==> config.mk <==
export PLATFORM = ihp-sg13g2
export DESIGN_NAME = uart_rx_fifo
export DESIGN_NICKNAME = d
export VERILOG_FILES = /design/src/rtl/uart_rx_fifo_pkg.sv /design/src/rtl/uart_rx_fifo_sync_fifo.sv /design/src/rtl/uart_rx_fifo.sv
export SDC_FILE = /design/constraint.sdc
export NUM_CORES = 1
export LEC_CHECK = 0
export BUFFER_PORTS_ARGS = -buffer_cell sg13g2_buf_4
export CORE_MARGIN = 18
export CORE_UTILIZATION = 50
export DETAILED_ROUTE_END_ITERATION = 16
export HOLD_SLACK_MARGIN = 0.08
export PLACE_DENSITY_LB_ADDON = 0.1
export RECOVER_POWER = 100
export SLEW_MARGIN = 30
export SYNTH_ARGS = -nofsm -noshare
export SYNTH_HDL_FRONTEND = slang
export SYNTH_SLANG_ARGS = --single-unit
==> constraint.sdc <==
create_clock -name clk -period 1.3 [get_ports clk]
set_input_delay 0.26 -clock clk [delete_from_list [all_inputs] [get_ports clk]]
set_output_delay 0.26 -clock clk [all_outputs]
set_load 0.02 [all_outputs]
==> src/rtl/uart_rx_fifo_pkg.sv <==
// uart_rx_fifo_pkg: register offsets, status/data bit positions and default sizing for the RX buffer.
package uart_rx_fifo_pkg;
    localparam int   DEPTH          = 16;
    localparam int   PTR_W          = 4;
    localparam logic UART_RX_DATA   = 1'b0;
    localparam logic UART_RX_STATUS = 1'b1;
    localparam int   ST_VALID       = 0;
    localparam int   ST_FULL        = 1;
    localparam int   ST_OVF         = 2;
    localparam int   ST_COUNT_LSB   = 8;
    localparam int   DATA_VALID     = 8;
endpackage

==> src/rtl/uart_rx_fifo_sync_fifo.sv <==
// sync_fifo: single-clock circular byte FIFO; a push at full is accepted only alongside a pop.
module sync_fifo #(
    parameter int DEPTH = 16,
    parameter int PTR_W = 4
) (
    input  logic             clk,
    input  logic             rst_n,
    input  logic             push,
    input  logic             pop,
    input  logic [7:0]       din,
    output logic [7:0]       dout,
    output logic [PTR_W:0]   count,
    output logic             full,
    output logic             empty
);
    logic [7:0]       r_mem [DEPTH];
    logic [PTR_W-1:0] r_wr_ptr;
    logic [PTR_W-1:0] r_rd_ptr;
    logic [PTR_W:0]   r_count;
    logic             w_push;
    logic             w_pop;

    assign full   = r_count == (PTR_W+1)'(DEPTH);
    assign empty  = r_count == '0;
    assign w_pop  = pop && !empty;
    assign w_push = push && (!full || w_pop);
    assign dout   = r_mem[r_rd_ptr];
    assign count  = r_count;

    always_ff @(posedge clk) begin
        if (w_push) r_mem[r_wr_ptr] <= din;
    end

    always_ff @(posedge clk or negedge rst_n) begin
        if (!rst_n) begin
            r_wr_ptr <= '0;
            r_rd_ptr <= '0;
            r_count  <= '0;
        end else begin
            if (w_push) r_wr_ptr <= r_wr_ptr + PTR_W'(1);
            if (w_pop) r_rd_ptr <= r_rd_ptr + PTR_W'(1);
            r_count <= r_count + (PTR_W+1)'(w_push) - (PTR_W+1)'(w_pop);
        end
    end
endmodule

==> src/rtl/uart_rx_fifo.sv <==
// uart_rx_fifo: buffers received UART bytes and exposes them as CPU-readable DATA/STATUS registers
// with a sticky overflow flag and a level interrupt while data is pending.
module uart_rx_fifo
    import uart_rx_fifo_pkg::*;
#(
    parameter int DEPTH = uart_rx_fifo_pkg::DEPTH,
    parameter int PTR_W = uart_rx_fifo_pkg::PTR_W
) (
    input  logic        clk,
    input  logic        rst_n,
    input  logic        uart_re,
    input  logic [7:0]  rd_data,
    input  logic        cpu_rd,
    input  logic        cpu_addr,
    output logic [31:0] cpu_rdata,
    output logic        rx_irq
);
    logic [7:0]     w_dout;
    logic [PTR_W:0] w_count;
    logic           w_full;
    logic           w_empty;
    logic           w_rd_data;
    logic           w_rd_status;
    logic           w_drop;
    logic [31:0]    w_status;
    logic [31:0]    w_data;
    logic           r_ovf;
    logic           r_irq;
    logic [31:0]    r_rdata;

    sync_fifo #(.DEPTH(DEPTH), .PTR_W(PTR_W)) u_fifo (
        .clk   (clk),
        .rst_n (rst_n),
        .push  (uart_re),
        .pop   (w_rd_data),
        .din   (rd_data),
        .dout  (w_dout),
        .count (w_count),
        .full  (w_full),
        .empty (w_empty)
    );

    assign w_rd_data   = cpu_rd && cpu_addr == UART_RX_DATA;
    assign w_rd_status = cpu_rd && cpu_addr == UART_RX_STATUS;
    // A DATA read frees a slot, so a byte arriving at full in the same cycle is kept.
    assign w_drop      = uart_re && w_full && !w_rd_data;
    assign w_status    = (32'(w_count) << ST_COUNT_LSB) | (32'(r_ovf) << ST_OVF)
                       | (32'(w_full) << ST_FULL) | (32'(!w_empty) << ST_VALID);
    assign w_data      = w_empty ? 32'h0 : (32'h1 << DATA_VALID) | 32'(w_dout);
    assign cpu_rdata   = r_rdata;
    assign rx_irq      = r_irq;

    always_ff @(posedge clk or negedge rst_n) begin
        if (!rst_n) begin
            r_ovf   <= 1'b0;
            r_irq   <= 1'b0;
            r_rdata <= 32'h0;
        end else begin
            r_irq <= w_count != '0;
            if (w_drop) r_ovf <= 1'b1;
            else if (w_rd_status) r_ovf <= 1'b0;
            if (cpu_rd) r_rdata <= w_rd_status ? w_status : w_data;
        end
    end
endmodule

==> implementation parameters <==
Parameter                              Value

Route
  Metal4 layer wire length in the routed design    between 300 and 400 um
  Per-cell via count in the routed design    6.08
  Number of design-rule violations left by the first detailed-router iteration    238
  Average detailed-routed wire length per instance    ~31 um
  Number of antenna-violating nets in the routed design    0
  Total DRC errors in the routed layout    0
  Total vias in the final route    about 4600
  First-pass iteration count of the detailed router    4
  DRT Wirelength    approximately 24 mm
  Total routed wire length on the Metal2 layer    approximately 12 mm
  Metal3 routed WL    ~11 mm

Critical path
  Launch point of the critical path    u_fifo.count[2]
  Setup slack of the worst register-to-register path    ~0.079 ns
  Type of the worst setup path    flip-flop to flip-flop
  Kind of capture point of the worst setup path    flip-flop
  Max Fanout on Critical Path    8
  Startpoint class of the critical path    flip-flop
  Required time worst endpoint    1.55 ns
  Launch instance of the worst register-to-register path    u_fifo.count[2]
  Arrival time of data at the critical path endpoint    between 1 and 1.5 ns

Placement
  HPWL after detailed placement    approximately 18 mm
  Post-place setup slack    -0.0252 ns
  Port Buffer Count    26
  Weighted congestion at the end of routability-driven global placement    around 0.47
  Placed cell count    between 700 and 800

STA
  Worst Tran Pin Value    ~0.33 ns
  Final setup violation count    0
  Slew Limit Fails    0
  Total Neg Setup Slack    0 ns
  Final hold violation count    0
  Slew HR    86.7%
  Final worst path period share    between 90% and 100%
  Post-layout minimum cycle time    1.22 ns
  Final worst setup slack    approximately 0.079 ns
  Peak Freq    819 MHz
  Worst clock skew    0.00416 ns
  Worst hold slack    0.109 ns
  Number of max-fanout violations in the final report    1
  Setup repair after global routing missed its margin    no

Finish
  Multi-input gate area in the final layout    4970 um2
  Fillers    between 1000 and 1500
  Fraction of final layout cells with drive strength greater than 1    roughly 13%
  Storage element area    ~7600 um2
  Antenna diode instance count    0
  Area growth from synthesis to final layout    20.7%
  Number of standard cells in the final layout excluding fillers    763
  Layout Nets    around 770

Power and ir drop
  Internal power component    roughly 0.016 W
  Leakage power of the design    780 nW
  Sequential Power Share    50.1%
  Switching part of the total power    a little over a fifth
  Gate power share    between 20% and 30%
  Net switching power of the design    0.00454 W
  Largest voltage drop on the vdd net    0.0149 V
  Power density normalized to cell area    roughly 1300 nW/um2
  Relative contribution of the clock network to total power    between 20% and 30%

Clocking
  H-Tree Level Count    5
  Clock Tree Root    sg13g2_buf_8
  Num CTS Buffers    ~50
  TritonCTS clock tree    done
  Clock Sink Count    between 150 and 200
  Worst-path clk slew    roughly 0.030 ns
  Clk Latency, worst-skew pair    roughly 0.37 ns
  Buffer depth of the longest clock path    3

Synthesis
  Combined area of all synthesized cells    13700 um2
  Leading register cell type out of synthesis    sg13g2_dfrbpq_1
  Sequential share of the synthesized area    55.9%
  Synthesized instance count    about 540
  Library cells used by synthesis    34
  Post-synthesis sequential element count    156
  Synth Warn #    1
  Mean cell area of the mapped netlist    approximately 25 um2

Floorplan
  Chip Width    between 200 and 250 um
  Height of the chip    roughly 200 um
  Starting Density    roughly 51%
  Die outline area    about 40000 um2
  Well-Tap Cells    0
  Ports placed on the boundary    46
  Area of the core    26800 um2
  Core Rows    43

GRT
  Remaining global-route overflow    0
  Largest net degree at the start of global routing    17
  Global-route wire length before repair    approximately 37 mm
  Via count of the first global-routing pass    5106
  Global-route usage over all layers    approximately 8.3%
  Number of antenna violations at the first check in global routing    0

Min path
  Worst Hold Class    input port to flip-flop
  Worst hold start    rd_data[6]

Outcome
  Run status    finished, violations left
  Violated checks    fanout limit

Job
  Max-Cap Viols    0
## Yosys cell counts, types with 3 or more instances
master / instances / share of area, %
sg13g2_a22oi_1: 7 / 0.56
sg13g2_a221oi_1: 5 / 0.53
sg13g2_dfrbpq_1: 156 / 56
sg13g2_xor2_1: 3 / 0.32
sg13g2_buf_4: 17 / 1.8
sg13g2_buf_8: 11 / 1.9
sg13g2_nand2b_1: 3 / 0.20
sg13g2_nand4_1: 9 / 0.72
sg13g2_nor3_1: 6 / 0.40
sg13g2_buf_1: 31 / 1.6
sg13g2_inv_1: 13 / 0.52
sg13g2_nor2b_1: 3 / 0.20
sg13g2_or2_1: 4 / 0.27
sg13g2_o21ai_1: 11 / 0.73
sg13g2_nand3_1: 16 / 1.1
sg13g2_dlygate4sd2_1: 4 / 0.42
sg13g2_mux4_1: 32 / 8.9
sg13g2_nor4_1: 5 / 0.40
sg13g2_nand2_1: 13 / 0.69
sg13g2_buf_2: 12 / 0.80
sg13g2_and2_1: 7 / 0.46
sg13g2_nor2_1: 6 / 0.32
sg13g2_xnor2_1: 9 / 0.95
sg13g2_and3_1: 3 / 0.28
sg13g2_mux2_1: 138 / 18
## critical path, cell delays in order (launching register included)
cell	delay, ns
sg13g2_dfrbpq_1	0.18
sg13g2_nor4_2	0.19
sg13g2_nand3_1	0.11
sg13g2_buf_1	0.15
sg13g2_buf_4	0.12
sg13g2_nand3_1	0.07
sg13g2_buf_8	0.12
sg13g2_mux2_1	0.16
## stage by stage
step	total power (W)	instance area, um2	util [%]
finish	0.0209	16500	61.5
global route	0.0218	16500	61.5
CTS	0.0211	16600	61.9
detailed placement	0.0158	15100	56.1
global placement	0.0156	15100	56.1
floorplan	0.0142	14700	-
## final cells by class
type                       instances  area share [%]
clock buffer                      49            9.11
multi-input combinational        290            30.1
sequential                       156            46.3
tie                              147            6.46
clock inverter                     4           0.132
inverter                          13           0.429
timing repair buffer             104            7.49
## flip-flops by register name (all words and copies together) (netlist names)
name	count
rx_irq	1
r_ovf	1
cpu_rdata	13
u_fifo.count	5
u_fifo.r_rd_ptr	4
u_fifo.r_wr_ptr	4
u_fifo.r_mem	128
## logic make-up (layout without fill, tap and decap cells)
kind of cell / count (synthesis) / count (layout) / share of synthesized area [%]
other: 2 / 147 / 0.106
muxes: 170 / 170 / 27.2
AOI/OAI and AO/OA: 27 / 27 / 2.13
xor gates and xnor gates: 12 / 12 / 1.27
and+or+nand+nor: 81 / 81 / 5.68
DFF: 156 / 156 / 55.9
buffers and inverters: 90 / 170 / 7.74
## final timing paths
kind	end	cells past startpoint
max in group asynchronous	u_fifo.r_rd_ptr[1]	3
worst min-delay path	u_fifo.r_mem[9][6]	2
worst min register to register	cpu_rdata[3]	2
worst max-delay path	u_fifo.r_mem[0][5]	7
min in group asynchronous	rx_irq	2
worst max register to register	u_fifo.r_mem[0][5]	7
## placed cells by master, fill, tap and decap left out, types with 11 or more instances in the layout
cell / n
sg13g2_buf_8: 53
sg13g2_tiehi: 128
sg13g2_inv_1: 17
sg13g2_buf_1: 57
sg13g2_nand2_1: 13
sg13g2_tielo: 19
sg13g2_nand3_1: 16
sg13g2_mux2_1: 138
sg13g2_o21ai_1: 11
sg13g2_mux4_1: 32
sg13g2_dfrbpq_1: 155
sg13g2_buf_4: 16
sg13g2_buf_16: 16
## routing by layer
metal	global-route usage (%)	vias up	part of all wire (%)
Metal1	-	2373	-
Metal2	19.5	2204	51
Metal3	14.0	61	48
Metal4	0.0552	0	1.4
Metal5	0	-	0
## power groups by stage
stage                     logic (W)  clock network (W)  registers, W
after floorplan             0.00409                  0        0.0102
after global placement      0.00515                  0        0.0105
after detailed placement    0.00522                  0        0.0105
after CTS                   0.00529            0.00532        0.0105
after global routing        0.00560            0.00555        0.0107
final                       0.00519            0.00527        0.0105
## repair_timing
item | in CTS | in global routing
endpoints found under the hold margin | 3 | 1
setup endpoints to repair | 0 | 19
gates resized for setup | 0 | 2
hold buffers | 1 | 1
setup buffers | 0 | 2
(Power assumes the default switching activity.)
